<file path="config.mk">
export PLATFORM = ihp-sg13g2
export DESIGN_NAME = aes_in_loader
export DESIGN_NICKNAME = d
export VERILOG_FILES = /design/src/rtl/aes_pkg.sv /design/src/rtl/aes_word_shifter.sv /design/src/rtl/aes_in_loader.sv
export SDC_FILE = /design/constraint.sdc
export NUM_CORES = 1
export LEC_CHECK = 0
export BUFFER_PORTS_ARGS = -buffer_cell sg13g2_buf_2
export CAP_MARGIN = 10
export CORE_MARGIN = 20
export CORE_UTILIZATION = 51
export CTS_BUF_LIST = sg13g2_buf_8
export CTS_CLUSTER_SIZE = 7
export DETAILED_ROUTE_END_ITERATION = 16
export PLACE_DENSITY_LB_ADDON = 0.2
export SLEW_MARGIN = 20
export SYNTH_ARGS = -nofsm -noshare
export SYNTH_HDL_FRONTEND = slang
export SYNTH_HIERARCHICAL = 1
export SYNTH_SLANG_ARGS = --single-unit
</file>
<file path="constraint.sdc">
create_clock -name CLK -period 1.3 [get_ports CLK]
set_input_delay 0.26 -clock CLK [delete_from_list [all_inputs] [get_ports CLK]]
set_output_delay 0.26 -clock CLK [all_outputs]
set_load 0.02 [all_outputs]
</file>
<file path="src/rtl/aes_pkg.sv">
// Shared types and constants for the AES-128 input loader.
package aes_pkg;

  localparam int AES_BLK_W = 128;

  typedef enum logic [2:0] {
    IDLE      = 3'd0,
    LD_KEY    = 3'd1,
    LD_PT     = 3'd2,
    LAUNCH    = 3'd3,
    WAIT_DONE = 3'd4
  } ldr_state_t;

  // True in the states where the loader accepts stream words.
  function automatic logic accepts_words(input ldr_state_t st);
    case (st)
      IDLE, LD_KEY, LD_PT: accepts_words = 1'b1;
      default:             accepts_words = 1'b0;
    endcase
  endfunction

endpackage

</file>
<file path="src/rtl/aes_word_shifter.sv">
// 128-bit register that shifts in one stream word per load, first word ending at the MSB.
module aes_word_shifter
  import aes_pkg::*;
#(
  parameter int WORD_W = 32
) (
  input  logic                 CLK,
  input  logic                 rst,
  input  logic                 load,
  input  logic [WORD_W-1:0]    din,
  output logic [AES_BLK_W-1:0] q
);

  logic [AES_BLK_W-1:0] q_r;
  logic [AES_BLK_W-1:0] shift_s;

  generate
    if (WORD_W == AES_BLK_W) begin : g_full
      assign shift_s = din;
    end else begin : g_part
      assign shift_s = {q_r[AES_BLK_W-WORD_W-1:0], din};
    end
  endgenerate

  // Shift a new word in on each load; hold otherwise.
  always_ff @(posedge CLK) begin
    if (rst) begin
      q_r <= '0;
    end else if (load) begin
      q_r <= shift_s;
    end else begin
      q_r <= q_r;
    end
  end

  assign q = q_r;

endmodule

</file>
<file path="src/rtl/aes_in_loader.sv">
// Assembles key and plaintext from a word stream and launches one AES block at a time.
module aes_in_loader
  import aes_pkg::*;
#(
  parameter int WORD_W = 32
) (
  input  logic                 CLK,
  input  logic                 rst,
  input  logic [WORD_W-1:0]    s_data,
  input  logic                 s_valid,
  output logic                 s_ready,
  input  logic                 new_key,
  input  logic                 Busy,
  input  logic                 Done,
  output logic                 Valid,
  output logic [AES_BLK_W-1:0] Key,
  output logic [AES_BLK_W-1:0] Plain_Txt,
  output logic                 key_loaded,
  output logic                 launch_err
);

  localparam int N_WORDS = AES_BLK_W / WORD_W;
  localparam int CNT_W   = $clog2(N_WORDS) + 1;
  localparam logic [CNT_W-1:0] LAST_BEAT = CNT_W'(N_WORDS - 1);

  ldr_state_t       state_r;
  logic [CNT_W-1:0] cnt_r;
  logic             s_ready_r;
  logic             valid_r;
  logic             key_loaded_r;
  logic             launch_err_r;
  logic [1:0]       chk_r;
  logic             busy_seen_r;

  logic beat_s;
  logic take_key_s;
  logic key_ld_s;
  logic pt_ld_s;

  // Decode which register the current beat feeds.
  always_comb begin
    beat_s     = s_valid && s_ready_r;
    take_key_s = new_key || !key_loaded_r;
    key_ld_s   = 1'b0;
    pt_ld_s    = 1'b0;
    case (state_r)
      IDLE: begin
        key_ld_s = beat_s && take_key_s;
        pt_ld_s  = beat_s && !take_key_s;
      end
      LD_KEY:  key_ld_s = beat_s;
      LD_PT:   pt_ld_s  = beat_s;
      default: begin
        key_ld_s = 1'b0;
        pt_ld_s  = 1'b0;
      end
    endcase
  end

  // Loader FSM with beat counter and registered handshake/launch outputs.
  always_ff @(posedge CLK) begin
    if (rst) begin
      state_r      <= IDLE;
      cnt_r        <= '0;
      s_ready_r    <= 1'b0;
      valid_r      <= 1'b0;
      key_loaded_r <= 1'b0;
    end else begin
      valid_r <= 1'b0;
      case (state_r)
        IDLE: begin
          s_ready_r <= 1'b1;
          if (beat_s) begin
            if (take_key_s) begin
              // A partial key must never look valid, so drop the flag now.
              key_loaded_r <= (N_WORDS == 1);
              state_r      <= (N_WORDS == 1) ? LD_PT : LD_KEY;
              cnt_r        <= (N_WORDS == 1) ? CNT_W'(0) : CNT_W'(1);
            end else if (N_WORDS == 1) begin
              state_r   <= LAUNCH;
              valid_r   <= 1'b1;
              s_ready_r <= 1'b0;
              cnt_r     <= '0;
            end else begin
              state_r <= LD_PT;
              cnt_r   <= CNT_W'(1);
            end
          end
        end
        LD_KEY: begin
          if (beat_s) begin
            if (cnt_r == LAST_BEAT) begin
              key_loaded_r <= 1'b1;
              state_r      <= LD_PT;
              cnt_r        <= '0;
            end else begin
              cnt_r <= cnt_r + CNT_W'(1);
            end
          end
        end
        LD_PT: begin
          if (beat_s) begin
            if (cnt_r == LAST_BEAT) begin
              state_r   <= LAUNCH;
              valid_r   <= 1'b1;
              s_ready_r <= 1'b0;
              cnt_r     <= '0;
            end else begin
              cnt_r <= cnt_r + CNT_W'(1);
            end
          end
        end
        LAUNCH: begin
          state_r   <= WAIT_DONE;
          s_ready_r <= 1'b0;
        end
        WAIT_DONE: begin
          if (Done) begin
            state_r   <= IDLE;
            s_ready_r <= 1'b1;
            cnt_r     <= '0;
          end else begin
            s_ready_r <= 1'b0;
          end
        end
        default: begin
          state_r   <= IDLE;
          s_ready_r <= 1'b0;
          cnt_r     <= '0;
        end
      endcase
    end
  end

  // Watch the two cycles after Valid for Busy; flag a sticky error if it never came.
  always_ff @(posedge CLK) begin
    if (rst) begin
      chk_r        <= 2'd0;
      busy_seen_r  <= 1'b0;
      launch_err_r <= 1'b0;
    end else begin
      case (chk_r)
        2'd0: begin
          if (valid_r) begin
            chk_r       <= 2'd1;
            busy_seen_r <= 1'b0;
          end else begin
            chk_r <= 2'd0;
          end
        end
        2'd1: begin
          busy_seen_r <= Busy;
          chk_r       <= 2'd2;
        end
        2'd2: begin
          if (!busy_seen_r && !Busy) begin
            launch_err_r <= 1'b1;
          end else begin
            launch_err_r <= launch_err_r;
          end
          chk_r <= 2'd0;
        end
        default: chk_r <= 2'd0;
      endcase
    end
  end

  aes_word_shifter #(.WORD_W(WORD_W)) u_key_sh (
    .CLK  (CLK),
    .rst  (rst),
    .load (key_ld_s),
    .din  (s_data),
    .q    (Key)
  );

  aes_word_shifter #(.WORD_W(WORD_W)) u_pt_sh (
    .CLK  (CLK),
    .rst  (rst),
    .load (pt_ld_s),
    .din  (s_data),
    .q    (Plain_Txt)
  );

  assign s_ready    = s_ready_r;
  assign Valid      = valid_r;
  assign key_loaded = key_loaded_r;
  assign launch_err = launch_err_r;

endmodule
</file>
Word-level counts from Yosys, hierarchy flattened
Cells that the tools add are included.

operators by class
  $add $sub $neg = 1
  bitwise logic cells = 4
  mux-type cells = 28
  equal/unequal tests = 16
  reductions and logical operators = 21

operators with widths
  operator               number
  $mux W3                9
  $ne A2 B2 Y1 const B   8
  $pmux W3 S5            1
  $pmux W3 S4            1
  $mux W1                10
  $eq A3 B2 Y1 const B   3
  $pmux W1 S2            4
  $reduce_and A6 Y1      1
  $reduce_and A5 Y1      1
  $logic_and A1 B1 Y1    4
  $logic_not A1 Y1       4
  $not A1 Y1             4
  $pmux W1 S4            1
  $pmux W2 S2            1
  $reduce_and A2 Y1      2
  $reduce_and A4 Y1      1
  $reduce_bool A2 Y1     2
  $add A3 B1 Y3 const B  1
  $eq A3 B1 Y1 const B   1
  $eq A3 B3 Y1 const B   1
  $logic_not A3 Y1       1
  $reduce_and A3 Y1      1
  $reduce_or A3 Y1       1
  $eq A2 B1 Y1 const B   1
  6 further kinds        6

word-level totals
  bits of input ports = 38
  logic and storage cells = 80
  output and inout port bits = 260
  register bits after elaboration = 269

Depth between registers and ports, before layout
Gate-level depths: netlist of the first run.

  depth in word-level cells = 5
  depth in mapped cells = 8
  mapped depth without buffers = 5

Cells and area by module
The synthesis of the first run kept the hierarchy.

by module, submodules not included
  module            times used  cells an instance  area each (µm²)  sequential area each (µm²)
  aes_word_shifter  2           556                11076.9          6270.6
  aes_in_loader     1           91                 1347.9           636.9

Least setup slack after synthesis of the first run
No wires, ideal clock.

  path kind = input -> register
  start point = input new_key
  end point = register u_pt_sh.q_r[10], in the netlist u_pt_sh/q[10]
  data required time = 1175 ps
  path slack = -10 ps
  stages on the path = 8
  buffers on the path = 3
  data arrival time = 1185 ps
  setup time = 125 ps
  cell sequence = nand2b_1 -> nor2b_1 -> nor4_1 -> buf_16 -> buf_16 -> buf_16 -> nand2b_1 -> a21oi_2

on the way
  longest elaborated chain between the ends = 4

RTL lines
  what                  line                    RTL
  from (decl)           aes_in_loader.sv:12     input logic new_key,
  $logic_or A1 B1 Y1    aes_in_loader.sv:43     take_key_s = new_key || !key_loaded_r;
  $logic_not A1 Y1      aes_in_loader.sv:49     pt_ld_s = beat_s && !take_key_s;
  $logic_and A1 B1 Y1   aes_in_loader.sv:49
  $pmux W1 S2           aes_in_loader.sv:46     case (state_r)
  named net pt_ld_s     aes_in_loader.sv:38     logic pt_ld_s;
  to (signal assigned)  aes_word_shifter.sv:30  q_r <= shift_s;
  to (signal assigned)  aes_word_shifter.sv:32  q_r <= q_r;
  to (decl)             aes_word_shifter.sv:14  logic [AES_BLK_W-1:0] q_r;

The timed path passes the listed nets, and every way through them passes these cells.
A chain may end at the register's enable or synchronous reset.

Final worst setup path of the first run
  start point = register key_loaded_r, in the netlist key_loaded
  end point = register u_pt_sh.q_r[87], in the netlist u_pt_sh/q[87]

on the way
  longest elaborated chain between the ends = 5

RTL lines
  what                    line                 RTL
  from (decl)             aes_in_loader.sv:30  logic key_loaded_r;
  from (signal assigned)  aes_in_loader.sv:76  key_loaded_r <= (N_WORDS == 1);
  $logic_not A1 Y1        aes_in_loader.sv:43
  $logic_or A1 B1 Y1      aes_in_loader.sv:43
  $logic_not A1 Y1        aes_in_loader.sv:49
  $logic_and A1 B1 Y1     aes_in_loader.sv:49
  $pmux W1 S2             aes_in_loader.sv:46
  named net pt_ld_s       aes_in_loader.sv:38

The timed path passes the listed nets, and every way through them passes these cells.

==> results, run 1 <==
- Routability-driven placement finished with a final weighted congestion of 0.586.
- For this run the aggregate overflow at the end of global routing stands at 0.
- Setup violations remaining at the end of the flow were counted as 0.
- The number of top-level design ports is 298.
- The critical path class is flip-flop to flip-flop.
- Synthesis instantiated 27 different standard cells from the library.
- The DRC violation count after routing is 0.
- The fraction of final layout cells sized beyond drive strength 1 is 33.5%.
- The run finished with clean final reports.
- After synthesis, the most frequently instantiated cells are sg13g2_dfrbpq_1, sg13g2_nand2_1, sg13g2_nand2b_1, sg13g2_a21oi_2, sg13g2_a21oi_1.
- The number of pins exceeding their max-slew limit in the final report was 0.
- The clock reaches the later pin of the worst-skew pair after 0.28 ns.
- No sink is reached through more buffers than the 3 on the longest clock path.
- The remaining antenna violation count after routing is 0.
- The CTS buffer count is 48.
- sg13g2_dfrbpq_1 is the most common cell in the netlist.
- The full die area is 64900 µm².
- The internal power of the cells totals 15.6 mW.
- From bottom edge to top edge, the die measures 255 µm.
- The tree built by TritonCTS fans out to 269 sinks.
- Subtracting the final worst setup slack from the clock period gives 1.24 ns.
- Counting tap cells, the placed design contains a total of 1864 instances.
- The part of the cycle the worst path needs is 95.3%.
- The power per unit of standard cell area is 651 nW/µm².
- The area fraction in compound gates after synthesis is 15.3%.
- Clock skew on the completed layout was measured at 0.00555 ns.
- The number of instances in the synthesized netlist is 1203.
- TritonCTS built the clock tree.
- STA puts the critical path data arrival time at 1.39 ns.
- The highest achievable clock rate is 0.807 GHz.
- Data on the critical path is required at its endpoint by 1.45 ns.
- The startpoint identified for the worst register-to-register timing path is key_loaded.
- The post-placement worst setup slack is -0.258 ns.
- The number of H-tree branching levels is 3.
- Setup repair after global routing left no endpoint under its margin.
- Summed over all layers, the routed wires come to 48300 µm.
- For this run, the post-layout net count is 1958.
- In this run the tightest slew margin relative to its limit is 90.0%.
- The critical path goes through nand2b_1 > nor2b_2 > nor4_2 > buf_8 > buf_2 > buf_8 > buf_4 > nand2b_1 > a21oi_2.
- Compared with the post-synthesis result, the final layout area differs by 24.7%.
- The number of max-fanout violations in the final report came to 0.
- Counting cells, the worst reg-to-reg path comes to 9.
- By area the synthesized netlist is led by sg13g2_dfrbpq_1, sg13g2_a21oi_2, sg13g2_nand2b_1.
- The number of global-route vias before repair came to 10100.
- After synthesis the cells add up to 23500 µm².
- After floorplanning, the core was divided into 56 placement rows.
- The static leakage is 1170 nW.
- For this run, the number of standard cells in the final layout without fillers is 1920.
- The capture instance of the worst register-to-register path is u_pt_sh/q[87].
- The share of the synthesized netlist area taken by xor and xnor gates is 0.0618%.
- The design area is 29300 µm².
- The most used flip-flop cell after synthesis is sg13g2_dfrbpq_1.
- The first global-routing pass estimated 72700 µm of wire.
- Entering global routing, the biggest net connects 9 pins.
- After detailed routing, the number of vias per cell comes to 5.10.
- Along the worst hold path, the cell count comes to 3.
- The maximum fanout along the worst path is 8.
- The clock-pin slew on the worst setup and hold paths is 0.03 ns.
- The number of hold violations in the final report is 0.
- The clock network is responsible for 25.7% of the overall power.
- At the pin with the least slew margin, the transition time is 0.250 ns.
- Across every metal layer, demand over resource in global routing totals 9.60%.
- The floorplan step set the die width to 255 µm.
- The core footprint is 45300 µm².
- The synthesized design spends more area on one cell type than any other, namely sg13g2_dfrbpq_1.
- The cell sitting at the root of the clock tree is a sg13g2_buf_8.
- The hold path startpoint is s_data[16].
- The path with the worst hold slack has its endpoint at u_pt_sh/q[16].
- Of the post-synthesis cell area, the dominant cell type holds 56.1%.
- The largest family of logic cells by synthesized area is simple AND/OR/NAND/NOR gates.
- The detailed-placement wirelength estimate is 39100 µm.
- Max-cap violations in this run came to 0.
- Detailed routing inserted a total of 9790 vias.
- Each instance of the synthesized netlist takes up on average 19.5 µm².
- The starting density of the core is 51.9%.
- Of the total power, the share spent switching nets is 18.3%.
- In this run the register-to-register setup slack is 0.06 ns.
- The final standard cell utilization of the core is 64.6%.
- The count of state elements after synthesis is 269.
- The largest individual stage delay along the critical path comes from the cell sg13g2_dfrbpq_1.
- The kind of path behind the tightest hold check is input pin to flip-flop.
- The analysis attributes to net switching a power of 3.48 mW.
- The portion of netlist area occupied by mux cells is 0.0772%.
- STA classifies the critical path startpoint as a flip-flop.
- The routed length per instance is 25.1 µm.
- The share of total power dissipated in combinational logic is 12.8%.
- The placed instance area is 27900 µm².
- In this run, flip-flops and latches consume 61.5% of the power.
- The layout has 2317 filler cells.
- The final antenna diode count is 0.
- Across the placement rows, the number of tap cells is 0.
- On the final layout, the worst hold slack is 0.172 ns.
- For this block, the initial DRC count from the detailed router was 408.
- The total of warnings raised by yosys is 5.
- VDD sags by at most 26.4 mV.
- The initial antenna violation count is 0.
- The detailed-routing iteration count for the pre-antenna-repair pass is 4.
- The critical path endpoint category is a flip-flop.
- The number of input and output port buffers inserted is 297.
- Of the synthesized area, sequential elements account for 56.1%.
- Of the total synthesized cell area, the portion taken by AND, OR, NAND and NOR gates is 19.6%.
- In this design, the stage delay of the slowest critical-path cell is 0.18 ns.
- The post-layout worst setup margin is 0.0615 ns.
## layout by cell type (no fill, tap or decap), drive strengths merged
cell | netlist | routed
o21ai | 3 | 3
xor2 | 1 | 1
a22oi | 4 | 4
nand4 | 4 | 4
mux2 | 1 | 1
nand3 | 1 | 1
inv | 7 | 8
dfrbpq | 269 | 269
nor3 | 5 | 5
a221oi | 1 | 1
nand2b | 260 | 260
a21o | 3 | 3
tiehi | 3 | 269
a21oi | 262 | 262
and4 | 1 | 1
and2 | 3 | 3
nor2 | 10 | 10
nand2 | 264 | 264
nor2b | 6 | 6
buf | 90 | 540
nor4 | 5 | 5
## worst max-delay path by stage
stage                      endpoint  cells after the start  startpoint
floorplan            u_key_sh/q[10]                      8     s_ready
global placement     u_key_sh/q[83]                      9     s_valid
detailed placement   u_key_sh/q[15]                     10     s_valid
CTS                 u_key_sh/q[115]                      9     s_ready
global route        u_key_sh/q[110]                     10     s_ready
finish                u_pt_sh/q[87]                      9  key_loaded
## routing by layer
metal | up-vias | part of all wire, % | track usage, % | wire length (µm)
Metal4 | 0 | 1.0 | 0.0134 | 506
Metal2 | 4414 | 58 | 25.5 | 27800
Metal3 | 77 | 41 | 14.1 | 19900
Metal5 | - | 0 | 0 | 0
Metal1 | 5299 | - | - | -
## area by class of cell
class                           instances  area [µm²]  share of cell area [%]
Inverter                                7        38.1                   0.130
Clock buffer                           49        1160                    3.95
Tie cell                              269        1950                    6.66
Sequential cell                       269       13200                    45.0
Clock inverter                          1        10.9                  0.0372
Timing Repair Buffer                  491        4700                    16.0
Multi-Input combinational cell        834        8260                    28.2
## stage by stage
stage	setup TNS, ns	power (mW)
floorplan	0	13.9
global placement	-11.19	14.1
detailed placement	-17.86	14.2
CTS	0	19.0
global route	0	19.6
finish	0	19.1
## cells by family after synthesis
kind of cell    count (synthesis)
xor+xnor                        1
simple gates                  559
mux                             1
flops                         269
compound gates                273
buf+inv                        97
other cells                     3
## registers in the layout, summed over array words and instances (netlist names)
signal and flops:
Valid 1, chk_r 2, u_pt_sh/q 128, u_key_sh/q 128, cnt_r 3, s_ready 1
state_r 3, launch_err 1, busy_seen_r 1, key_loaded 1
## power by group through the flow
stage / sequential [mW] / combinational (mW) / clock (mW)
after detailed placement: 11.8 / 2.33 / 0
final: 11.7 / 2.44 / 4.90
after global placement: 11.8 / 2.29 / 0
after floorplan: 11.9 / 1.98 / 0
after CTS: 11.7 / 2.36 / 4.97
after global routing: 11.7 / 2.64 / 5.25
## critical path: cells and delay by family (launching register included)
| family | cells | cell delay, ns |
|---|---|---|
| simple gates | 4 | 0.45 |
| buf+inv | 4 | 0.42 |
| flops | 1 | 0.18 |
| compound gates | 1 | 0.06 |
## repair_timing
| action | CTS | global route |
|---|---|---|
| setup endpoints to repair | 65 | 118 |
| pin swaps | 0 | 2 |
| gates resized for setup | 4 | 27 |
| hold endpoints to repair | 0 | 0 |
| hold buffers | 0 | 0 |
| setup buffers | 3 | 3 |
Power figures use the tool's default switching activity.
==> inputs of run 2 (changes only) <==
--- a/config.mk
+++ b/config.mk
@@ -12,7 +12,7 @@
 export CTS_BUF_LIST = sg13g2_buf_8
 export CTS_CLUSTER_SIZE = 7
 export DETAILED_ROUTE_END_ITERATION = 16
-export PLACE_DENSITY_LB_ADDON = 0.2
+export PLACE_DENSITY = 0.79
 export SLEW_MARGIN = 20
 export SYNTH_ARGS = -nofsm -noshare
 export SYNTH_HDL_FRONTEND = slang
==> results, run 2 (same netlist as run 1, synthesis figures left out) <==
- The number of top-level design ports is 298 (unchanged).
- The number of fillers in the final layout is 2231 (was 2317).
- The routed wire length is 48300 µm (about the same).
- The number of setup violations in the final report is 0 (unchanged).
- The final setup TNS came to 0 ns (unchanged).
- The kind of path behind the tightest hold check is input pin to flip-flop (unchanged).
- The detailed-placement wirelength estimate is 39400 µm (was 39100 µm).
- The cell count after placement was 1856 (was 1864).
- The sort of element at the start of the critical path is a flip-flop (unchanged).
- The clock tree from TritonCTS is built (unchanged).
- The total congestion overflow after global routing is 0 (unchanged).
- The clock-pin slew on the worst setup and hold paths is 0.03 ns (about the same).
- The number of well-tap cells placed is 0 (unchanged).
- The final critical delay including setup and external delays is 1.23 ns (was 1.24 ns).
- The number of pins exceeding their max-slew limit in the final report came to 0 (unchanged).
- The number of global-route vias before repair is 10200 (was 10100).
- The wire length on Metal2 was 27600 µm (was 27800 µm).
- The remaining antenna violation count after routing is 0 (unchanged).
- The highest layer used for signal routing is Metal5 (was Metal4).
- The count of non-filler cells in the finished layout is 1908 (was 1920).
- The clock sink count came to 269 (unchanged).
- The footprint of the multi-input gates is 8250 µm² (was 8260 µm²).
- The final net count was 1946 (was 1958).
- The routed length per instance is 25.3 µm (was 25.1 µm).
- The synthesis-to-layout area growth is 25.6% (was 24.7%).
- The width of the chip is 255 µm (unchanged).
- The pin count of the biggest net entering global routing is 9 (unchanged).
- The worst supply voltage drop on vdd is 9.45 mV (was 26.4 mV).
- The setup clock skew after layout is 0.00887 ns (was 0.00555 ns).
- The most common cell after layout, fill and taps aside is sg13g2_buf_2 (unchanged).
- The buffer levels on the longest clock path is 3 (unchanged).
- The power per unit of standard cell area came to 649 nW/µm² (was 651 nW/µm²).
- The root cell of the clock tree is sg13g2_buf_8 (unchanged).
- The number of input and output port buffers inserted is 297 (unchanged).
- The detailed-routing iteration count for the pre-antenna-repair pass is 4 (unchanged).
- The highest achievable clock rate is 0.813 GHz (was 0.807 GHz).
- The chip height was 255 µm (unchanged).
- The number of max-fanout violations in the final report is 0 (unchanged).
- The data arrival time at the worst-slack endpoint is 1.38 ns (was 1.39 ns).
- The core footprint is 45300 µm² (unchanged).
- The total vias in the final route is 9730 (was 9790).
- The starting density of the core was 51.9% (unchanged).
- The critical path endpoint category is a flip-flop (unchanged).
- The wire length on Metal3 is 19800 µm (was 19900 µm).
- The design area came to 29500 µm² (was 29300 µm²).
- The maximum fanout along the worst path is 8 (unchanged).
- The headroom to the max-slew limit is 91.1% (was 90.0%).
- The number of violations of the max-capacitance limit came to 0 (unchanged).
- The fraction of final layout cells sized beyond drive strength 1 was 34.4% (was 33.5%).
- The part of the cycle the worst path needs was 94.6% (was 95.3%).
- The slew of the pin with the lowest slew margin came to 0.223 ns (was 0.250 ns).
- The total power consumption of the routed design is 19.2 mW (was 19.1 mW).
- The first-pass GRT wire length was 73200 µm (was 72700 µm).
- The placed instance area is 28300 µm² (was 27900 µm²).
- The number of hold violations in the final report is 0 (unchanged).
- The average vias per placed instance came to 5.10 (about the same).
- The full die area was 64900 µm² (unchanged).
- The critical path class is flip-flop to flip-flop (unchanged).
- The final antenna diode count is 0 (unchanged).
- The final weighted congestion in routability-driven placement is 0.581 (was 0.586).
- The required time of the critical path is 1.46 ns (was 1.45 ns).
- The overall routing resource usage is 9.64% (was 9.60%).
- The total length of routed Metal4 wires came to 926 µm (was 506 µm).
- The static leakage is 1180 nW (was 1170 nW).
- The count of routing violations after the opening detailed-route iteration was 393 (was 408).
- The clock network latency to the later pin of the worst-skew pair is 0.28 ns (about the same).
- The number of H-tree branching levels is 3 (unchanged).
- The area occupied by registers was 13200 µm² (unchanged).
- The row count is 56 (unchanged).
- The post-placement worst setup slack was -0.176 ns (was -0.258 ns).
- The CTS buffer count was 48 (unchanged).
- Status: finished, final reports clean (unchanged).
- Commonest cells after routing, fill and taps aside: sg13g2_buf_2, sg13g2_tiehi, sg13g2_dfrbpq_1 (unchanged).
- The DRC violation count after routing is 0 (unchanged).
- The post-layout worst setup margin is 0.0705 ns (was 0.0615 ns).
- The initial antenna violation count is 0 (unchanged).
[run 2: changes by cell type in the layout (fill, tap and decap cells not counted), moves of 2 or more]
cell	delta
sg13g2_buf_2	-2
sg13g2_buf_8	+12
sg13g2_buf_1	-25
sg13g2_buf_16	+3
[run 2: through the flow]
| step | hold WS (ns) | util (%) |
|---|---|---|
| after global placement | 0.264 | 62.3 |
| final | 0.172 | 65.1 |
| after floorplan | 0.252 | - |
| after CTS | 0.144 | 64.9 |
| after global routing | 0.134 | 65.1 |
| after detailed placement | 0.274 | 62.3 |
[run 2: path summary, 6_finish.rpt]
path / from / endpoint / slack (ns) / cells after the start
setup / recovery: s_ready / u_key_sh/q[117] / 0.07 / 9
setup reg to reg: s_ready / u_key_sh/q[117] / 0.07 / 9
hold reg to reg: chk_r[1] / chk_r[1] / 0.29 / 1
hold / removal: s_data[13] / u_pt_sh/q[13] / 0.17 / 3
[run 2: worst max-delay path, stage by stage, from the launching register on]
cell,delay (ns)
sg13g2_dfrbpq_2,0.20
sg13g2_and2_2,0.13
sg13g2_nand2_2,0.07
sg13g2_nor3_2,0.11
sg13g2_buf_2,0.12
sg13g2_buf_2,0.11
sg13g2_buf_2,0.10
sg13g2_buf_4,0.11
sg13g2_nand2b_1,0.08
sg13g2_a21oi_1,0.07
[run 2: what timing repair did]
action,in CTS,in global routing
gates resized for setup,3,18
gates cloned,0,0
endpoints found under the setup margin,8,94
pin swaps,0,2
setup buffers,0,2
hold buffers,0,0
hold endpoints to repair,0,0
[run 2: layout make-up]
type	instances	share of cell area [%]
tie	269	6.62
clock inverter	1	0.0369
multi-input combinational	834	28.0
clock buffer	49	3.92
sequential	269	44.7
timing repair buffer	479	16.7
inverter	7	0.135
[run 2: report_power, final]
| group | switching (mW) | internal [mW] |
|---|---|---|
| combinational | 1.21 | 1.35 |
| clock | 2.09 | 2.78 |
| sequential | 0.165 | 11.6 |
| total | 3.46 | 15.7 |
[run 2: layer usage]
| metal | GRT usage [%] | vias to the layer above |
|---|---|---|
| Metal1 | - | 5276 |
| Metal2 | 25.9 | 4323 |
| Metal3 | 13.8 | 129 |
| Metal4 | 0.141 | 2 |
| Metal5 | 0 | - |
==> inputs of run 3 (changes only) <==
--- a/config.mk
+++ b/config.mk
@@ -13,6 +13,7 @@
 export CTS_CLUSTER_SIZE = 7
 export DETAILED_ROUTE_END_ITERATION = 16
 export PLACE_DENSITY = 0.79
+export REMOVE_ABC_BUFFERS = 1
 export SLEW_MARGIN = 20
 export SYNTH_ARGS = -nofsm -noshare
 export SYNTH_HDL_FRONTEND = slang
==> results, run 3 (same netlist as run 1, synthesis figures left out) <==
- Status: finished, final reports clean (unchanged).
- The kind of path behind the tightest hold check is input pin to flip-flop (unchanged).
- The pin count of the biggest net entering global routing came to 9 (unchanged).
- The remaining antenna violation count after routing is 0 (unchanged).
- The root cell of the clock tree is sg13g2_buf_8 (unchanged).
- The power per unit of standard cell area is 646 nW/µm² (was 649 nW/µm²).
- The routed length per instance is 24.8 µm (was 25.3 µm).
- Commonest cells after routing, fill and taps aside: sg13g2_buf_2, sg13g2_tiehi, sg13g2_dfrbpq_1 (unchanged).
- The number of setup violations in the final report is 0 (unchanged).
- The data arrival time at the worst-slack endpoint is 1.41 ns (was 1.38 ns).
- The width of the chip is 255 µm (unchanged).
- The worst setup slack for register-to-register paths came to 0.04 ns (was 0.07 ns).
- The slew of the pin with the lowest slew margin is 0.244 ns (was 0.223 ns).
- The number of input and output port buffers inserted is 297 (unchanged).
- The clock network latency to the later pin of the worst-skew pair is 0.28 ns (about the same).
- The detailed-placement wirelength estimate is 38200 µm (was 39400 µm).
- The headroom to the max-slew limit was 90.3% (was 91.1%).
- The most common cell after layout, fill and taps aside is sg13g2_buf_2 (unchanged).
- The worst hold-check slack is 0.165 ns (was 0.172 ns).
- The fraction of final layout cells sized beyond drive strength 1 is 34.7% (was 34.4%).
- The wire length on Metal2 is 27600 µm (about the same).
- The static leakage is 1170 nW (was 1180 nW).
- The final weighted congestion in routability-driven placement was 0.559 (was 0.581).
- The chip height is 255 µm (unchanged).
- The number of hold violations in the final report came to 0 (unchanged).
- The total power consumption of the routed design is 19.3 mW (was 19.2 mW).
- The clock tree from TritonCTS was built (unchanged).
- The number of H-tree branching levels is 3 (unchanged).
- The number of top-level design ports came to 298 (unchanged).
- The worst supply voltage drop on vdd came to 23.5 mV (was 9.45 mV).
- The CTS buffer count is 48 (unchanged).
- The design area is 29800 µm² (was 29500 µm²).
- The placed instance area is 28500 µm² (was 28300 µm²).
- The number of max-fanout violations in the final report is 0 (unchanged).
- The total length of routed Metal4 wires is 614 µm (was 926 µm).
- The number of pins exceeding their max-slew limit in the final report was 0 (unchanged).
- The routed wire length came to 47500 µm (was 48300 µm).
- The setup clock skew after layout is 0.00706 ns (was 0.00887 ns).
- The highest achievable clock rate is 0.795 GHz (was 0.813 GHz).
- The total congestion overflow after global routing is 0 (unchanged).
- The clock-pin slew on the worst setup and hold paths was 0.03 ns (about the same).
- The number of well-tap cells placed is 0 (unchanged).
- The synthesis-to-layout area growth is 26.8% (was 25.6%).
- The DRC violation count after routing came to 0 (unchanged).
- The number of violations of the max-capacitance limit is 0 (unchanged).
- The number of fillers in the final layout is 2190 (was 2231).
- The sort of element at the start of the critical path is a flip-flop (unchanged).
- The source of the worst register-to-register timing path is s_ready (unchanged).
- The first-pass GRT wire length is 71400 µm (was 73200 µm).
- The average vias per placed instance is 5.14 (was 5.10).
- The starting density of the core is 51.9% (unchanged).
- The final critical delay including setup and external delays was 1.26 ns (was 1.23 ns).
- The full die area is 64900 µm² (unchanged).
- The critical path endpoint category is a flip-flop (unchanged).
- The timing endpoint of the critical path is u_key_sh/q[13] (was u_key_sh/q[117]).
- The wire length on Metal3 came to 19200 µm (was 19800 µm).
- The core footprint is 45300 µm² (unchanged).
- The final antenna diode count is 0 (unchanged).
- The maximum fanout along the worst path is 7 (was 8).
- The number of buffers inserted for hold repair after clock tree synthesis is 0 (unchanged).
- The critical path startpoint is s_ready (unchanged).
- The clock sink count is 269 (unchanged).
- The total vias in the final route came to 9851 (was 9730).
- The initial antenna violation count is 0 (unchanged).
- The number of global-route vias before repair is 10100 (was 10200).
- The detailed-routing iteration count for the pre-antenna-repair pass is 4 (unchanged).
- The final net count came to 1954 (was 1946).
- The buffer levels on the longest clock path came to 3 (unchanged).
- The part of the cycle the worst path needs was 96.8% (was 94.6%).
- The capture instance of the worst register-to-register path was u_key_sh/q[13] (was u_key_sh/q[117]).
- The worst-case reg-to-reg path depth is 10 (was 9).
- The overall routing resource usage is 9.32% (was 9.64%).
- The critical path class is flip-flop to flip-flop (unchanged).
- The required time of the critical path was 1.46 ns (about the same).
- The count of routing violations after the opening detailed-route iteration was 455 (was 393).
- The row count is 56 (unchanged).
## run 3: cell types whose count changed in the layout (fill, tap and decap cells not counted), moves of 2 or more
cell,change
sg13g2_buf_2,-7
sg13g2_nand2_1,+2
sg13g2_buf_8,+19
sg13g2_buf_1,-2
sg13g2_nand2_2,-2
## run 3: power by group
part	internal (mW)	switching [mW]
sequential	11.6	0.156
combinational	1.43	1.24
clock	2.78	2.10
## run 3: metrics by stage
stage          cells  setup WS (ns)  utilization, %   TNS, ns
3_5_place_dp    1863         -0.225            62.9    -12.31
3_3_place_gp    1862        -0.0936            62.9     -7.38
6_report        1916         0.0417            65.8         0
4_1_cts         1915        0.00631            65.6         0
5_1_grt         1916        -0.0322            65.8    -0.758
2_1_floorplan   1379          -8.09               -  -1794.51
## run 3: worst min-delay path by stage
stage	from	cells past startpoint	end	slack (ns)
2_1_floorplan	chk_r[1]	1	chk_r[1]	0.25
3_3_place_gp	chk_r[1]	1	chk_r[1]	0.26
3_5_place_dp	chk_r[1]	1	chk_r[1]	0.27
4_1_cts	s_data[21]	3	u_key_sh/q[21]	0.14
5_1_grt	s_data[26]	3	u_pt_sh/q[26]	0.12
6_report	s_data[26]	3	u_pt_sh/q[26]	0.16
## run 3: layout make-up
class                      count  area, µm²  share of cell area (%)
tie                          269       1950                    6.55
multi-input combinational    834       8240                    27.7
sequential                   269      13200                    44.2
inverter                       7       38.1                   0.128
timing repair buffer         487       5230                    17.5
clock buffer                  49       1160                    3.88
clock inverter                 1       10.9                  0.0365
## run 3: repair_timing
action                     4_1_cts  5_1_grt
setup buffers                    2        1
resized for setup                8       16
pin swaps                        0        1
setup endpoints to repair       13       94
hold endpoints to repair         0        0
## run 3: metal layers
| metal | global-route usage, % | part of all wire (%) |
|---|---|---|
| Metal2 | 25.0 | 58 |
| Metal3 | 13.6 | 41 |
| Metal4 | 0 | 1.3 |
| Metal5 | 0 | 0 |
## run 3: critical path: stages, from the launching register on
cell and delay (ns):
sg13g2_dfrbpq_2 0.20, sg13g2_and2_2 0.12, sg13g2_nand2_2 0.06, sg13g2_nor3_2 0.12, sg13g2_buf_8 0.11, sg13g2_buf_2 0.07
sg13g2_buf_2 0.09, sg13g2_buf_4 0.11, sg13g2_buf_2 0.09, sg13g2_nand2b_1 0.08, sg13g2_a21oi_2 0.06
